[config.mk]
export PLATFORM = asap7
export DESIGN_NAME = eb_credit_tx_flat
export DESIGN_NICKNAME = d
export VERILOG_FILES = /design/src/rtl/eb_credit_tx_pkg.sv /design/src/rtl/eb_credit_tx_if.sv /design/src/rtl/eb_credit_tx_counter.sv /design/src/rtl/eb_credit_tx.sv /design/src/flat_wrapper.sv
export SDC_FILE = /design/constraint.sdc
export NUM_CORES = 1
export LEC_CHECK = 0
export ABC_CLOCK_PERIOD_IN_PS = 360
export BUFFER_PORTS_ARGS = -buffer_cell BUFx4_ASAP7_75t_R
export CORE_UTILIZATION = 30
export CORNER = TC
export CTS_CLUSTER_DIAMETER = 20
export DETAILED_ROUTE_END_ITERATION = 6
export PLACE_DENSITY = 0.56
export SKIP_CTS_REPAIR_TIMING = 1
export SYNTH_ARGS = -nofsm -noshare
export SYNTH_HDL_FRONTEND = slang
export SYNTH_SLANG_ARGS = --single-unit
[constraint.sdc]
# times in ps, capacitances in fF
create_clock -name clk -period 360 [get_ports clk]
set_input_delay 0 -clock clk [delete_from_list [all_inputs] [get_ports clk]]
set_output_delay 0 -clock clk [all_outputs]
set_load 5 [all_outputs]
[src/rtl/eb_credit_tx_pkg.sv]
// Shared types and helpers for the credit-flowed elastic link transmitter.
package eb_pkg;

   typedef enum logic [1:0] {
      ACTIVE,
      DRAIN,
      QUIESCED
   } eb_credit_state_t;

   // Counter width able to hold 0..credits inclusive.
   function automatic int unsigned eb_cwidth(input int unsigned credits);
      return $clog2(credits + 1);
   endfunction

endpackage

[src/rtl/eb_credit_tx_if.sv]
// Upstream valid/ready stream plus link beat/credit signals of the elastic link.
interface eb_credit_tx_if #(
   parameter int unsigned DWIDTH = 32
);
   logic [DWIDTH-1:0] t_data;
   logic              t_valid;
   logic              t_ready;
   logic [DWIDTH-1:0] i_data;
   logic              i_valid;
   logic              i_credit;

   // master is the transmitter, slave is its environment
   modport master (
      input  t_data, t_valid, i_credit,
      output t_ready, i_data, i_valid
   );

   modport slave (
      output t_data, t_valid, i_credit,
      input  t_ready, i_data, i_valid
   );
endinterface

[src/rtl/eb_credit_tx_counter.sv]
// Saturating up/down credit counter; resets full, never exceeds CREDITS.
module eb_credit_counter
   import eb_pkg::*;
#(
   parameter int unsigned CREDITS = 4
) (
   input  logic                           clk,
   input  logic                           rstf,
   input  logic                           inc,
   input  logic                           dec,
   output logic [eb_cwidth(CREDITS)-1:0]  cnt,
   output logic                           full,
   output logic                           nxt_full
);
   localparam int unsigned CWIDTH = eb_cwidth(CREDITS);
   localparam logic [CWIDTH-1:0] MAX = CWIDTH'(CREDITS);

   logic [CWIDTH-1:0] nxt;

   assign full = (cnt == MAX);

   always_comb begin
      nxt = cnt;
      if (dec && !inc)
         nxt = cnt - CWIDTH'(1);
      else if (inc && !dec && !full)
         nxt = cnt + CWIDTH'(1);
   end

   assign nxt_full = (nxt == MAX);

   always_ff @(posedge clk or negedge rstf) begin
      if (!rstf)
         cnt <= MAX;
      else
         cnt <= nxt;
   end
endmodule

[src/rtl/eb_credit_tx.sv]
// Transmit end of a credit-flowed elastic link with quiesce/drain handshake.
// Optional sticky err output is built when EB_CREDIT_TX_ERR_EN is defined.
module eb_credit_tx
   import eb_pkg::*;
#(
   parameter int unsigned DWIDTH  = 32,
   parameter int unsigned CREDITS = 4
) (
   input  logic                           clk,
   input  logic                           rstf,
   eb_credit_tx_if.master                 bus,
   input  logic                           quiesce_req,
   output logic                           quiesce_ack,
`ifdef EB_CREDIT_TX_ERR_EN
   output logic                           err,
`endif
   output logic [eb_cwidth(CREDITS)-1:0]  credit_cnt
);
   eb_credit_state_t  state;
   logic [DWIDTH-1:0] data_q;
   logic              valid_q;
   logic              accept;
   logic              full;
   logic              nxt_full;

   // Ready decodes from registered state only.
   assign bus.t_ready = (state == ACTIVE) && (credit_cnt != '0);
   assign accept      = bus.t_valid && bus.t_ready;
   assign bus.i_valid = valid_q;
   assign bus.i_data  = data_q;

   eb_credit_counter #(
      .CREDITS (CREDITS)
   ) u_cnt (
      .clk      (clk),
      .rstf     (rstf),
      .inc      (bus.i_credit),
      .dec      (accept),
      .cnt      (credit_cnt),
      .full     (full),
      .nxt_full (nxt_full)
   );

   always_ff @(posedge clk or negedge rstf) begin
      if (!rstf) begin
         valid_q <= 1'b0;
         data_q  <= '0;
      end else begin
         valid_q <= accept;
         if (accept)
            data_q <= bus.t_data;
      end
   end

   always_ff @(posedge clk or negedge rstf) begin
      if (!rstf) begin
         state       <= ACTIVE;
         quiesce_ack <= 1'b0;
      end else begin
         case (state)
            ACTIVE: begin
               if (quiesce_req)
                  state <= DRAIN;
            end
            DRAIN: begin
               // Abort takes priority over completing the drain.
               if (!quiesce_req) begin
                  state <= ACTIVE;
               end else if (nxt_full) begin
                  state       <= QUIESCED;
                  quiesce_ack <= 1'b1;
               end
            end
            QUIESCED: begin
               if (!quiesce_req) begin
                  state       <= ACTIVE;
                  quiesce_ack <= 1'b0;
               end
            end
            default: begin
               state       <= ACTIVE;
               quiesce_ack <= 1'b0;
            end
         endcase
      end
   end

`ifdef EB_CREDIT_TX_ERR_EN
   always_ff @(posedge clk or negedge rstf) begin
      if (!rstf)
         err <= 1'b0;
      else if ((bus.i_credit && full && !accept) ||
               (bus.i_credit && state == QUIESCED))
         err <= 1'b1;
   end
`endif
endmodule
[src/flat_wrapper.sv]
// flat-port wrapper written by rule: the top's interface ports become plain ports
module eb_credit_tx_flat import eb_pkg::*;
#(
   parameter int unsigned DWIDTH  = 32,
   parameter int unsigned CREDITS = 4
)
  (clk, rstf, quiesce_req, quiesce_ack, credit_cnt, bus_t_data, bus_t_valid, bus_i_credit, bus_t_ready, bus_i_data, bus_i_valid);
  eb_credit_tx_if #(.DWIDTH(DWIDTH)) bus_i ();
  input  logic clk;
  input  logic rstf;
  input  logic quiesce_req;
  output logic quiesce_ack;
  output logic [eb_cwidth(CREDITS)-1:0] credit_cnt;
  input wire logic [$bits(bus_i.t_data)-1:0] bus_t_data;
  input wire logic [$bits(bus_i.t_valid)-1:0] bus_t_valid;
  input wire logic [$bits(bus_i.i_credit)-1:0] bus_i_credit;
  output wire logic [$bits(bus_i.t_ready)-1:0] bus_t_ready;
  output wire logic [$bits(bus_i.i_data)-1:0] bus_i_data;
  output wire logic [$bits(bus_i.i_valid)-1:0] bus_i_valid;
  assign bus_i.t_data = bus_t_data;
  assign bus_i.t_valid = bus_t_valid;
  assign bus_i.i_credit = bus_i_credit;
  assign bus_t_ready = bus_i.t_ready;
  assign bus_i_data = bus_i.i_data;
  assign bus_i_valid = bus_i.i_valid;
  eb_credit_tx #(.DWIDTH(DWIDTH), .CREDITS(CREDITS)) u_core (.clk(clk), .rstf(rstf), .bus(bus_i), .quiesce_req(quiesce_req), .quiesce_ack(quiesce_ack), .credit_cnt(credit_cnt));
endmodule
[asap7_excerpts/config.mk]
# Some lines of asap7/config.mk
# A value set with ?= is a default, which the design's own settings replace.
export DONT_USE_CELLS          = *x1p*_ASAP7* *xp*_ASAP7*
export DONT_USE_CELLS          += SDF* ICG*
export PLACE_DENSITY ?= 0.60
export MIN_ROUTING_LAYER       ?= M2
export MIN_CLK_ROUTING_LAYER   ?= M4
export MAX_ROUTING_LAYER       ?= M7
[asap7_excerpts/tech.lef]
# Some lines of asap7/lef/asap7_tech_1x_201209.lef
LAYER M2
  TYPE ROUTING ;
  DIRECTION HORIZONTAL ;
  WIDTH 0.018 ;
  PITCH 0.045 0.036 ;
END M2
LAYER M3
  TYPE ROUTING ;
  DIRECTION VERTICAL ;
  PITCH 0.036 ;
  WIDTH 0.018 ;
END M3
LAYER M4
  TYPE ROUTING ;
  DIRECTION HORIZONTAL ;
  PITCH 0.048 ;
  WIDTH 0.024 ;
END M4
LAYER M5
  TYPE ROUTING ;
  DIRECTION VERTICAL ;
  PITCH 0.048 ;
  WIDTH 0.024 ;
END M5
LAYER M6
  TYPE ROUTING ;
  DIRECTION HORIZONTAL ;
  PITCH 0.064 ;
  WIDTH 0.032 ;
END M6
LAYER M7
  TYPE ROUTING ;
  DIRECTION VERTICAL ;
  PITCH 0.064 ;
  WIDTH 0.032 ;
  TYPE ROUTING ;
  DIRECTION VERTICAL ;
END M7
# Some lines of asap7/lef/asap7sc7p5t_28_R_1x_220121a.lef
SITE asap7sc7p5t
  CLASS CORE ;
  SIZE 0.054 BY 0.270 ;
END asap7sc7p5t
[asap7_excerpts/setRC.tcl]
# Some lines of asap7/setRC.tcl
# kohm/um and fF/um, for estimates until the routed wires are extracted.
set_layer_rc -layer M2 -resistance 4.62311E-02 -capacitance 1.84542E-01
set_layer_rc -layer M3 -resistance 3.63251E-02 -capacitance 1.53955E-01
set_layer_rc -layer M4 -resistance 2.03083E-02 -capacitance 1.89434E-01
set_layer_rc -layer M5 -resistance 1.93005E-02 -capacitance 1.71593E-01
set_layer_rc -layer M6 -resistance 1.18619E-02 -capacitance 1.76146E-01
set_layer_rc -layer M7 -resistance 1.25311E-02 -capacitance 1.47030E-01
set_wire_rc -signal -resistance 3.23151E-02 -capacitance 1.73323E-01
set_wire_rc -clock -resistance 5.13971E-02 -capacitance 1.44549E-01
[asap7_excerpts/cells.lib]
/* Excerpt of the cell library that the flow read, with its values unchanged. Cells: for some kinds
   of gate, the type with the most total area after synthesis of the first run. Some cells of the
   worst setup path after synthesis of the first run are included. Some of that path's arcs have
   their delay table, in full. Units and nominal conditions, the same in each file, are given once.
   Other cells, attributes and tables are omitted. */
/* asap7/lib/NLDM/asap7sc7p5t_AO_RVT_TT_nldm_211120.lib.gz */
library (asap7sc7p5t_AO_RVT_TT_nldm_211120) {
  delay_model : table_lookup;
  capacitive_load_unit (1,ff);
  leakage_power_unit : "1pW";
  time_unit : "1ps";
  voltage_unit : "1V";
  nom_temperature : 25;
  nom_voltage : 0.7;
  operating_conditions (PVT_0P7V_25C) {
    process : 1;
    temperature : 25;
    voltage : 0.7;
  }
  cell (AO21x1_ASAP7_75t_R) {
    area : 0.08748;
    leakage_power () {
      value : 121.333;
    }
    pin (Y) {
      direction : output;
      function : "(A1 * A2) + (B)";
    }
    pin (A1) {
      direction : input;
      capacitance : 0.556025;
      rise_capacitance : 0.556025;
      fall_capacitance : 0.547479;
    }
    pin (A2) {
      direction : input;
      capacitance : 0.57002;
      rise_capacitance : 0.57002;
      fall_capacitance : 0.56961;
    }
    pin (B) {
      direction : input;
      capacitance : 0.570737;
      rise_capacitance : 0.56451;
      fall_capacitance : 0.570737;
    }
  }
}
/* asap7/lib/NLDM/asap7sc7p5t_INVBUF_RVT_TT_nldm_220122.lib.gz */
library (asap7sc7p5t_INVBUF_RVT_TT_nldm_211120) {
  lu_table_template (delay_template_7x7_x1) {
    variable_1 : input_net_transition;
    variable_2 : total_output_net_capacitance;
  }
  cell (BUFx3_ASAP7_75t_R) {
    area : 0.08748;
    pin (Y) {
      direction : output;
      function : "A";
      timing () {
        related_pin : "A";
        timing_sense : positive_unate;
        timing_type : combinational;
        cell_rise (delay_template_7x7_x1) {
          index_1 ("5, 10, 20, 40, 80, 160, 320");
          index_2 ("1.44, 2.88, 5.76, 11.52, 23.04, 46.08, 92.16");
          values ( \
            "15.3359, 17.743, 21.9643, 29.8402, 45.2127, 75.7325, 136.685", \
            "17.108, 19.5031, 23.7218, 31.6066, 46.9681, 77.5072, 138.462", \
            "20.3993, 22.7706, 26.961, 34.7612, 50.1283, 80.6707, 141.619", \
            "25.6271, 28.069, 32.3295, 40.228, 55.5787, 85.9752, 146.954", \
            "32.6833, 35.2581, 39.5581, 47.4627, 62.842, 93.3083, 154.336", \
            "41.9449, 44.8229, 49.3642, 57.2867, 72.6131, 103.187, 164.469", \
            "53.6869, 56.99, 62.0785, 70.2437, 85.4655, 115.86, 176.886" \
          );
        }
      }
    }
    pin (A) {
      direction : input;
      capacitance : 0.62959;
      rise_capacitance : 0.62959;
      fall_capacitance : 0.629566;
    }
  }
  cell (INVx3_ASAP7_75t_R) {
    area : 0.0729;
    pin (Y) {
      direction : output;
      function : "!A";
      timing () {
        related_pin : "A";
        timing_sense : negative_unate;
        timing_type : combinational;
        cell_rise (delay_template_7x7_x1) {
          index_1 ("5, 10, 20, 40, 80, 160, 320");
          index_2 ("1.44, 2.88, 5.76, 11.52, 23.04, 46.08, 92.16");
          values ( \
            "5.67439, 7.67368, 11.4875, 19.1466, 34.3457, 64.7798, 125.608", \
            "7.34111, 9.49277, 13.3293, 20.9663, 36.239, 66.6244, 127.381", \
            "9.74644, 12.6132, 17.0909, 24.6852, 39.9343, 70.3694, 131.102", \
            "12.9711, 17.0825, 23.2044, 32.3012, 47.6313, 77.7937, 138.528", \
            "17.4145, 23.0968, 31.5099, 44.1466, 62.6598, 93.1157, 153.597", \
            "23.4806, 31.1677, 43.0006, 60.4669, 86.3194, 123.729, 184.515", \
            "31.9777, 42.3692, 58.5089, 82.7628, 118.345, 170.344, 244.917" \
          );
        }
      }
    }
    pin (A) {
      direction : input;
      capacitance : 1.76686;
      rise_capacitance : 1.76574;
      fall_capacitance : 1.76686;
    }
  }
}
/* asap7/lib/NLDM/asap7sc7p5t_SEQ_RVT_TT_nldm_220123.lib */
library (asap7sc7p5t_SEQ_RVT_TT_nldm_220123) {
  cell (DFFASRHQNx1_ASAP7_75t_R) {
    area : 0.37908;
    leakage_power () {
      value : 288.555;
    }
    pin (QN) {
      direction : output;
      function : "IQN";
    }
    pin (CLK) {
      direction : input;
      capacitance : 0.462899;
      rise_capacitance : 0.462899;
      fall_capacitance : 0.461096;
    }
    pin (D) {
      direction : input;
      capacitance : 0.561679;
      rise_capacitance : 0.561679;
      fall_capacitance : 0.558755;
    }
    pin (RESETN) {
      direction : input;
      capacitance : 0.73979;
      rise_capacitance : 0.73979;
      fall_capacitance : 0.737324;
    }
    pin (SETN) {
      direction : input;
      capacitance : 1.07945;
      rise_capacitance : 1.07724;
      fall_capacitance : 1.07945;
    }
    ff (IQN,IQNN) {
      clear : "!SETN";
      clocked_on : "CLK";
      next_state : "!D";
      preset : "!RESETN";
    }
  }
}
/* asap7/lib/NLDM/asap7sc7p5t_SIMPLE_RVT_TT_nldm_211120.lib.gz */
library (asap7sc7p5t_SIMPLE_RVT_TT_nldm_211120) {
  lu_table_template (delay_template_7x7_x1) {
    variable_1 : input_net_transition;
    variable_2 : total_output_net_capacitance;
  }
  cell (AND2x2_ASAP7_75t_R) {
    area : 0.08748;
    leakage_power () {
      value : 149.786;
    }
    pin (Y) {
      direction : output;
      function : "(A * B)";
    }
    pin (A) {
      direction : input;
      capacitance : 0.483326;
      rise_capacitance : 0.483326;
      fall_capacitance : 0.470103;
    }
    pin (B) {
      direction : input;
      capacitance : 0.526322;
      rise_capacitance : 0.526025;
      fall_capacitance : 0.526322;
    }
  }
  cell (AND3x1_ASAP7_75t_R) {
    area : 0.08748;
    pin (Y) {
      direction : output;
      function : "(A * B * C)";
      timing () {
        related_pin : "C";
        timing_sense : positive_unate;
        timing_type : combinational;
        cell_fall (delay_template_7x7_x1) {
          index_1 ("5, 10, 20, 40, 80, 160, 320");
          index_2 ("0.72, 1.44, 2.88, 5.76, 11.52, 23.04, 46.08");
          values ( \
            "15.2217, 17.9227, 22.8361, 32.3047, 51.0386, 88.4037, 163.031", \
            "17.0598, 19.7513, 24.6789, 34.1354, 52.8242, 90.1979, 164.866", \
            "20.4921, 23.1757, 28.1149, 37.596, 56.3429, 93.7186, 168.351", \
            "25.9776, 28.7748, 33.8401, 43.3522, 62.1222, 99.5001, 174.129", \
            "33.5416, 36.483, 41.5734, 51.1135, 69.9449, 107.366, 182.001", \
            "43.6568, 46.8735, 52.1871, 61.8455, 80.6515, 118.115, 192.813", \
            "57.1916, 60.8755, 66.6782, 76.5294, 95.3139, 132.64, 207.373" \
          );
        }
      }
    }
    pin (A) {
      direction : input;
      capacitance : 0.589755;
      rise_capacitance : 0.589102;
      fall_capacitance : 0.589755;
    }
    pin (B) {
      direction : input;
      capacitance : 0.553015;
      rise_capacitance : 0.553015;
      fall_capacitance : 0.541101;
    }
    pin (C) {
      direction : input;
      capacitance : 0.55229;
      rise_capacitance : 0.55229;
      fall_capacitance : 0.539277;
    }
  }
}
## Use of the excerpt's cells after synthesis of the first run

Instances and area:

| cell type | number | total area (µm²) |
|---|---|---|
| DFFASRHQNx1 | 39 | 14.784 |
| AO21x1 | 34 | 2.974 |
| AND2x2 | 31 | 2.712 |
| AND3x1 | 2 | 0.175 |
| BUFx3 | 2 | 0.175 |
| INVx3 | 1 | 0.073 |
| other types (20) | 75 | 5.905 |
| all cells | 184 | 26.798 |

## Slew, load and delay along the worst setup path after synthesis of the first run

Ideal clock, no wire load.

| launch | value |
|---|---|
| path kind | register to register |
| clock arrival at the launching flip-flop | 0.0 ps |

Arcs:

| cell type | timing arc | edge in and out | input slew (ps) | fanout | output load (fF) | cell delay (ps) | arrival at the output (ps) |
|---|---|---|---|---|---|---|---|
| DFFASRHQNx1 | CLK to QN | rise to fall | 0.0 | 7 | 4.54 | 73.2 | 73.2 |
| AND3x1 | C to Y | fall to fall | 48.7 | 2 | 1.60 | 31.0 | 104.3 |
| OR3x2 | C to Y | fall to fall | 14.8 | 7 | 6.93 | 50.2 | 154.4 |
| INVx3 | A to Y | fall to rise | 33.0 | 8 | 5.28 | 20.2 | 174.6 |
| BUFx3 | A to Y | rise to rise | 23.5 | 10 | 5.70 | 27.8 | 202.4 |
| AO21x1 | A2 to Y | rise to rise | 21.0 | 1 | 0.56 | 20.7 | 223.1 |

| at the end point | value |
|---|---|
| data arrival time | 223.1 ps |
| required time | 341.0 ps |
| path slack | 117.9 ps |

==> reports/qor.csv, run 1 <==
metric;value;unit
worst-skew pair later-pin latency;54;ps
grt M2 use;0.1151;
Peak VDD IR;4613;µV
post-route cell area;44.83;µm²
Filler cells;493;
Sequential Area;14.78;µm²
crit start category;flop;
Mapped Area;26.80;µm²
Via-to-Cell Ratio;5.020;
worst hold margin;1.605;ps
M4 Usage GRT;0.02615;
starting density of the core;0.3107;
total number of vias;2314;
Placed Area;37.18;µm²
M3 usage;0.09315;
area growth from synthesis to layout;67.30;%
die height;11.45;µm
# IOs;75;
post-synthesis sequential area ratio;0.5517;
Routability Congestion;0.5102;
Least-Margin Pin Slew;171.8;ps
share of cells above drive strength 1;0.5827;
Synth Warn #;1;
Final Hold Fails;0;
DP HPWL;382.7;µm
H-tree levels;2;
number of global-route vias before repair;1934;
Mean Syn Cell Area;0.1456;µm²
Reg2Reg Setup Slack;75;ps
area of the multi-input gates;9.185;µm²
# Max-Cap Violations;0;
Clock Skew;5.354;ps
Hold Path Class;input port to flop;
Max Fclk;3.514;GHz
leakage;32.77;nW
Port Buffers;74;
Unique masters post-synth;26;
Final setup viols;0;
largest net degree at the start of global routing;40;
CP arrival;337;ps
Iter 0 DRT Violations;41;
chip width;11.45;µm
CP Data Required Time;412;ps
DRC Markers;0;
CTS tree;built;
CORE AREA;86.26;µm²
period utilization;0.7905;
outcome;complete, no violations;
gr usage total;0.05149;
Die Area;131.1;µm²
first-pass GRT wire length;881;µm
clock root buffer;BUFx2;
gr busiest metal;M2;
total clock buffers created by CTS;5;
Synth area leader;DFFASRHQNx1;
unrepaired setup endpoints after global routing;false;
top cells by area, synth;DFFASRHQNx1 55%, AO21x1 11%, AND2x2 10%;
Avg WL per Cell;1.293;µm
first-pass iteration count of the detailed router;3;
Yosys top cell area share;0.5517;
Post-Syn Instances;184;
fin. max-slew vios;0;
Power Dens Cells;19130;mW/mm²
Antenna diodes;0;
worst-path fanout max;33;
Total Neg Setup Slack;0;ps
min cycle time layout;284.6;ps
CTS max path bufs;2;
Seq cells post-synth;39;
slew margin rel.;0.4631;
Nets;429;
total wire length;596;µm
Setup CP Type;flop to flop;
row cnt;34;
post-route ant nets;0;
Worst setup EP type;flop;
GR Overflow Total;0;
CTS Sinks;39;
Worst-path clk slew;37;ps
[metrics by stage]
stage	instances	setup WS (ps)	util	power [mW]
final	461	75.41	0.5198	0.8575
after global routing	461	64.75	0.5198	0.8920
after CTS	366	88.03	0.4395	0.7970
after detailed placement	358	92.82	0.4310	0.7253
after global placement	358	96.48	0.4310	0.7236
after floorplan	222	117.9	-	0.5967
[power by group]
group | leakage, nW | switching (mW) | internal, mW
registers | 6.70 | 0.0306 | 0.215
logic | 25.3 | 0.257 | 0.282
clock network | 0.819 | 0.0433 | 0.0298
[synth_stat cells, drive strengths merged]
cell,instances
AND2,31
AND3,2
AND4,1
AND5,2
AO21,34
AO221,1
AO32,1
BUF,7
DFFASRHQN,39
INV,42
NAND2,2
NAND3,1
NOR2,2
OA21,5
OA211,3
OA31,1
OAI22,1
OR2,4
OR3,1
TIEHI,1
XNOR2,2
XOR2,1
[critical path, stage by stage, from the launching register on]
cell,delay [ps]
DFFASRHQNx1,87
AND3x1,32
OR3x2,40
BUFx3,45
AND2x2,34
AO21x1,22
BUFx2,19
[cells in the final DEF (no fill, tap or decap), drive strengths merged]
cell       netlist  final
XNOR2            2      2
OA21             5      5
OR3              1      1
TIEHI            1     39
NAND2            2      2
OAI22            1      1
AND2            31     31
NOR2             2      2
INV             42     43
AO21            34     34
AND4             1      1
NAND3            1      1
DFFASRHQN       39     39
OA31             1      1
AND3             2      2
OA211            3      3
XOR2             1      1
BUF              7    177
AND5             2      2
AO32             1      1
OR2              4      4
AO221            1      1
[routing by layer]
layer	part of all wire	wire [µm]
M6	0	0
M7	0	0
M5	0.060	36
M4	0.10	62
M2	0.37	222
M3	0.46	274
[final cells by class]
| class | instances | area share |
|---|---|---|
| timing repair buffer | 170 | 0.3249 |
| clock inverter | 1 | 0.001951 |
| inverter | 42 | 0.04195 |
| clock buffer | 7 | 0.01431 |
| tap | 68 | 0.04423 |
| sequential | 39 | 0.3298 |
| multi-input combinational | 95 | 0.2049 |
| tie | 39 | 0.03805 |
[registers in the layout (all words and copies together), names as in the netlist]
name and flops:
u_core.bus.i_valid 1, u_core.u_cnt.cnt 3, u_core.quiesce_ack 1, u_core.state 2, u_core.bus.i_data 32
[kinds of logic (layout without fill, tap and decap cells)]
| logic type | count (synthesis) | count (layout) | synth area share |
|---|---|---|---|
| DFF | 39 | 39 | 0.5517 |
| other | 1 | 39 | 0.001632 |
| buffers and inverters | 49 | 220 | 0.1039 |
| AOI/OAI and AO/OA | 46 | 46 | 0.1665 |
| xor gates and xnor gates | 3 | 3 | 0.01795 |
| and+or+nand+nor | 46 | 46 | 0.1583 |
[final timing paths]
check	startpoint	endpoint	cells after the start
worst max-delay path	u_core.u_cnt.cnt[0]	u_core.bus.i_data[31]	6
worst min-delay path	bus_t_data[20]	u_core.bus.i_data[20]	4
worst max register to register	u_core.u_cnt.cnt[0]	u_core.bus.i_data[31]	6
worst min register to register	u_core.bus.i_data[17]	u_core.bus.i_data[17]	2
max in group asynchronous	rstf	u_core.u_cnt.cnt[2]	3
min in group asynchronous	rstf	u_core.bus.i_data[26]	3
Power figures use the tool's default switching activity.
==> inputs of run 2 (changes only) <==
- ABC_CLOCK_PERIOD_IN_PS: 360 -> 290
- clock period: 360 -> 290 ps (I/O delays scaled with it)
==> run 2 against run 1 <==
  * Combinational power up 26%
  * Sequential power grew 19%
  * Clock-buffer cell count is the same
  * Total power is 24% higher
  * Global-route usage grew 0.12 points
  * Largest power group unchanged
==> reports/qor.csv, run 2 (synthesis gave the netlist of run 1 again) <==
metric;value;unit
Detail Route M4 WL;55;µm
gr usage total;0.05265;
Hold Path Class;input port to flop;
WP depth;6;
Worst setup EP type;flop;
# IOs;75;
r2r startpoint;u_core.u_cnt.cnt[1];
most common cell after layout, fill and taps aside;BUFx2;
WHS Path Cells;4;
wl on M2;239;µm
outcome;complete, no violations;
DP Cell Count;363;
post-route ant nets;0;
share of cells above drive strength 1;0.5795;
crit start category;flop;
Critical path buffers and inverters;2;
Antenna diodes;0;
fin cells;458;
row cnt;34;
CTS max path bufs;2;
leakage;32.93;nW
Final setup viols;0;
slowest CP cell;DFFASRHQNx1;
Critical Path Max Stage Delay;69;ps
min cycle time layout;261.0;ps
Die Area;131.1;µm²
wire length on M3;266;µm
CTS Sinks;39;
Reg2Reg Setup Slack;29;ps
# Max-Cap Violations;0;
Clock Skew;5.055;ps
clock root buffer;BUFx2;
CP arrival;314;ps
area growth from synthesis to layout;67.08;%
total number of vias;2254;
Routability Congestion;0.5149;
first-pass GRT wire length;902;µm
DRC Markers;0;
Max Fclk;3.831;GHz
Avg WL per Cell;1.301;µm
Setup CP Type;flop to flop;
family with the most delay on the worst path;simple AND/OR/NAND/NOR gates;
CTS tree;built;
slew margin rel.;0.4525;
Port Buffers;74;
start point of the worst min-delay path;bus_t_data[2];
DP HPWL;396.1;µm
Via-to-Cell Ratio;4.921;
Nets;427;
die height;11.45;µm
commonest cells after routing, fill and taps aside;93 x BUFx2, 74 x BUFx4, 40 x INVx1, 39 x DFFASRHQNx1, 39 x TIEHIx1;
CORE AREA;86.26;µm²
worst-skew pair later-pin latency;53;ps
R2R Path End;u_core.bus.i_data[10];
total wire length;596;µm
Power Dens Cells;23810;mW/mm²
R2R cell count;6;
Least-Margin Pin Slew;175.2;ps
H-tree levels;2;
Final Hold Fails;0;
number of global-route vias before repair;1942;
chip width;11.45;µm
CP Data Required Time;343;ps
GR Overflow Total;0;
Peak VDD IR;4863;µV
max reg flops;32;
CP Cell Sequence;AND3x1 > OR3x2 > BUFx3 > AND2x2 > AO21x1 > BUFx2;
first-pass iteration count of the detailed router;3;
worst-path fanout max;33;
Total Neg Setup Slack;0;ps
Worst-path clk slew;37;ps
period utilization;0.9000;
WHS Endpoint;u_core.bus.i_data[2];
fin. max-slew vios;0;
largest net degree at the start of global routing;40;
Filler cells;485;
unrepaired setup endpoints after global routing;false;
total clock buffers created by CTS;5;
Iter 0 DRT Violations;64;
starting density of the core;0.3107;
## run 2: cell types whose count changed in the layout (fill, tap and decap cells not counted), sizes merged
| cell | before | now |
|---|---|---|
| BUF | 177 | 175 |
| INV | 43 | 42 |
## run 2: area by class of cell
type / instances / area [µm²] / area share
Sequential cell: 39 / 14.78 / 0.3302
Inverter: 42 / 1.881 / 0.04201
Tap cell: 68 / 1.983 / 0.04429
Multi-Input combinational cell: 95 / 9.185 / 0.2051
Clock buffer: 7 / 0.7436 / 0.01661
Timing Repair Buffer: 168 / 14.49 / 0.3237
Tie cell: 39 / 1.706 / 0.03810
## run 2: through the flow
| stage | worst slack [ps] | cell area [µm²] | hold slack [ps] | util | total power, mW |
|---|---|---|---|---|---|
| 2_1_floorplan | 47.91 | 28.46 | -26.67 | - | 0.7407 |
| 3_3_place_gp | 49.59 | 37.62 | 23.00 | 0.4361 | 0.9137 |
| 3_5_place_dp | 48.42 | 37.62 | 23.12 | 0.4361 | 0.9152 |
| 4_1_cts | 41.51 | 38.36 | -43.05 | 0.4447 | 1.008 |
| 5_1_grt | 19.42 | 44.78 | -1.030 | 0.5191 | 1.109 |
| 6_report | 29.00 | 44.78 | 2.371 | 0.5191 | 1.066 |
## run 2: worst max path at each step
| stage | from | to |
|---|---|---|
| 6_report | u_core.u_cnt.cnt[1] | u_core.bus.i_data[10] |
| 5_1_grt | u_core.u_cnt.cnt[1] | u_core.bus.i_data[1] |
| 4_1_cts | u_core.u_cnt.cnt[1] | u_core.u_cnt.cnt[2] |
| 3_5_place_dp | u_core.state[1] | u_core.u_cnt.cnt[1] |
| 3_3_place_gp | u_core.u_cnt.cnt[1] | u_core.u_cnt.cnt[2] |
| 2_1_floorplan | u_core.u_cnt.cnt[0] | u_core.bus.i_data[0] |
## run 2: worst min-delay path: stages
cell and delay [ps]:
BUFx2 15, BUFx4 24, BUFx2 18, AO21x1 20
## run 2: layer usage
metal / vias up / part of all wire / global-route usage
M1: 940 / - / -
M2: 1163 / 0.40 / 0.1151
M3: 109 / 0.45 / 0.09500
M4: 42 / 0.092 / 0.02885
M5: 0 / 0.059 / 0.02208
M6: 0 / 0 / 0
M7: - / 0 / 0
## run 2: power by group
part / leakage [nW] / internal (mW) / total [mW] / switching, mW
sequential: 6.70 / 0.267 / 0.292 / 0.0256
clock: 0.887 / 0.0436 / 0.0941 / 0.0506
combinational: 25.3 / 0.350 / 0.680 / 0.330
total: 32.9 / 0.660 / 1.07 / 0.406
==> inputs of run 3 (changes only) <==
- ABC_CLOCK_PERIOD_IN_PS: 290 -> 230
- PLACE_DENSITY: 0.56 -> unset
- PLACE_DENSITY_LB_ADDON: unset -> 0.05
- clock period: 290 -> 230 ps (I/O delays scaled with it)
==> run 3 against run 2 <==
  * Global-route usage grew 0.15 points
  * Non-clock buffer count grew 15
  * First-iteration DRC count is 61% lower
  * Cell area rose by 3.3%
  * Worst setup slack worse by 20 ps
  * Sequential share of layout area fell by 1.1 points
  * Sequential power increased by 26%
  * Clock power rose by 26%
  * Maximum frequency is 18% higher
==> reports/qor.csv, run 3 (synthesis gave the netlist of run 1 again) <==
metric;value;unit
outcome;complete, no violations;
Max Fclk;4.518;GHz
Reg2Reg Setup Slack;9;ps
total number of vias;2357;
Hold Path Class;input port to flop;
start point of the worst min-delay path;bus_t_data[30];
R2R cell count;5;
r2r startpoint;u_core.u_cnt.cnt[0];
number of global-route vias before repair;1890;
GR Overflow Total;0;
share of cells above drive strength 1;0.5961;
pre-CTS WS;12.81;ps
first-pass iteration count of the detailed router;2;
Iter 0 DRT Violations;25;
max reg flops;32;
# Max-Cap Violations;0;
clock root buffer;BUFx2;
Worst-path clk slew;35;ps
CORE AREA;86.26;µm²
CTS tree;built;
leakage;34.92;nW
unrepaired setup endpoints after global routing;true;
Avg WL per Cell;1.272;µm
Filler cells;489;
row cnt;34;
most common cell after layout, fill and taps aside;BUFx2;
Clock Skew;5.362;ps
commonest cells after routing, fill and taps aside;102 x BUFx2, 73 x BUFx4, 40 x INVx1, 39 x DFFASRHQNx1, 39 x TIEHIx1;
area growth from synthesis to layout;72.63;%
worst hold margin;4.441;ps
worst-skew pair later-pin latency;53;ps
Antenna diodes;0;
Final Hold Fails;0;
CTS max path bufs;2;
total wire length;603;µm
Via-to-Cell Ratio;4.973;
DP HPWL;414.9;µm
CP arrival;258;ps
Setup CP Type;flop to flop;
WHS Endpoint;u_core.bus.i_data[30];
Least-Margin Pin Slew;180.9;ps
post-route ant nets;0;
Worst setup EP type;flop;
total clock buffers created by CTS;5;
CTS Sinks;39;
period utilization;0.9623;
gr usage total;0.05418;
fin cells;474;
crit start category;flop;
slew margin rel.;0.4346;
Final setup viols;0;
DP Cell Count;370;
CP Data Required Time;267;ps
fin. max-slew vios;0;
DRC Markers;0;
die height;11.45;µm
# IOs;75;
Peak VDD IR;7094;µV
H-tree levels;2;
Final Total Pwr;1.323;mW
R2R Path End;u_core.bus.i_data[22];
largest net degree at the start of global routing;40;
starting density of the core;0.3107;
Setup WS post-layout;8.682;ps
Routability Congestion;0.5103;
Die Area;131.1;µm²
Total Neg Setup Slack;0;ps
Port Buffers;74;
Nets;442;
first-pass GRT wire length;925;µm
WHS Path Cells;4;
min cycle time layout;221.3;ps
Power Dens Cells;28590;mW/mm²
chip width;11.45;µm
worst-path fanout max;14;
-- run 3: where the power goes --
group          leakage, nW  switching (mW)  internal [mW]
sequential            6.70          0.0326          0.336
clock                0.887          0.0633         0.0554
combinational         27.3           0.409          0.426
-- run 3: area by class of cell --
| type | instances | area (µm²) | area share |
|---|---|---|---|
| clock buffer | 8 | 0.7873 | 0.01702 |
| inverter | 42 | 1.881 | 0.04066 |
| multi-input combinational | 95 | 9.185 | 0.1986 |
| sequential | 39 | 14.78 | 0.3196 |
| tap | 68 | 1.983 | 0.04286 |
| tie | 39 | 1.706 | 0.03687 |
| timing repair buffer | 183 | 15.94 | 0.3445 |
-- run 3: through the flow --
step	cell area, µm²	utilization
6_report	46.26	0.5363
5_1_grt	46.26	0.5363
4_1_cts	39.25	0.4550
3_5_place_dp	38.46	0.4459
3_3_place_gp	38.46	0.4459
2_1_floorplan	28.52	-
-- run 3: layer usage --
metal,vias to the layer above,GRT usage,wire [µm]
M4,44,0.02465,47
M1,971,-,-
M6,0,0,0
M2,1241,0.1269,249
M5,0,0.03078,41
M7,-,0,0
M3,101,0.08854,264
-- run 3: worst max path at each step --
stage	to	slack [ps]	from
after floorplan	u_core.u_cnt.cnt[2]	-9	u_core.u_cnt.cnt[0]
after global placement	u_core.quiesce_ack	15	u_core.state[1]
after detailed placement	u_core.quiesce_ack	13	u_core.state[1]
after CTS	u_core.bus.i_data[31]	8	u_core.u_cnt.cnt[0]
after global routing	u_core.bus.i_data[23]	-0.8	u_core.u_cnt.cnt[0]
final	u_core.bus.i_data[22]	9	u_core.u_cnt.cnt[0]
-- run 3: critical path: stages (launching register included) --
cell         delay, ps
DFFASRHQNx1         67
AND3x1              25
OR3x2               44
INVx3               18
BUFx6f              25
AO21x1              22
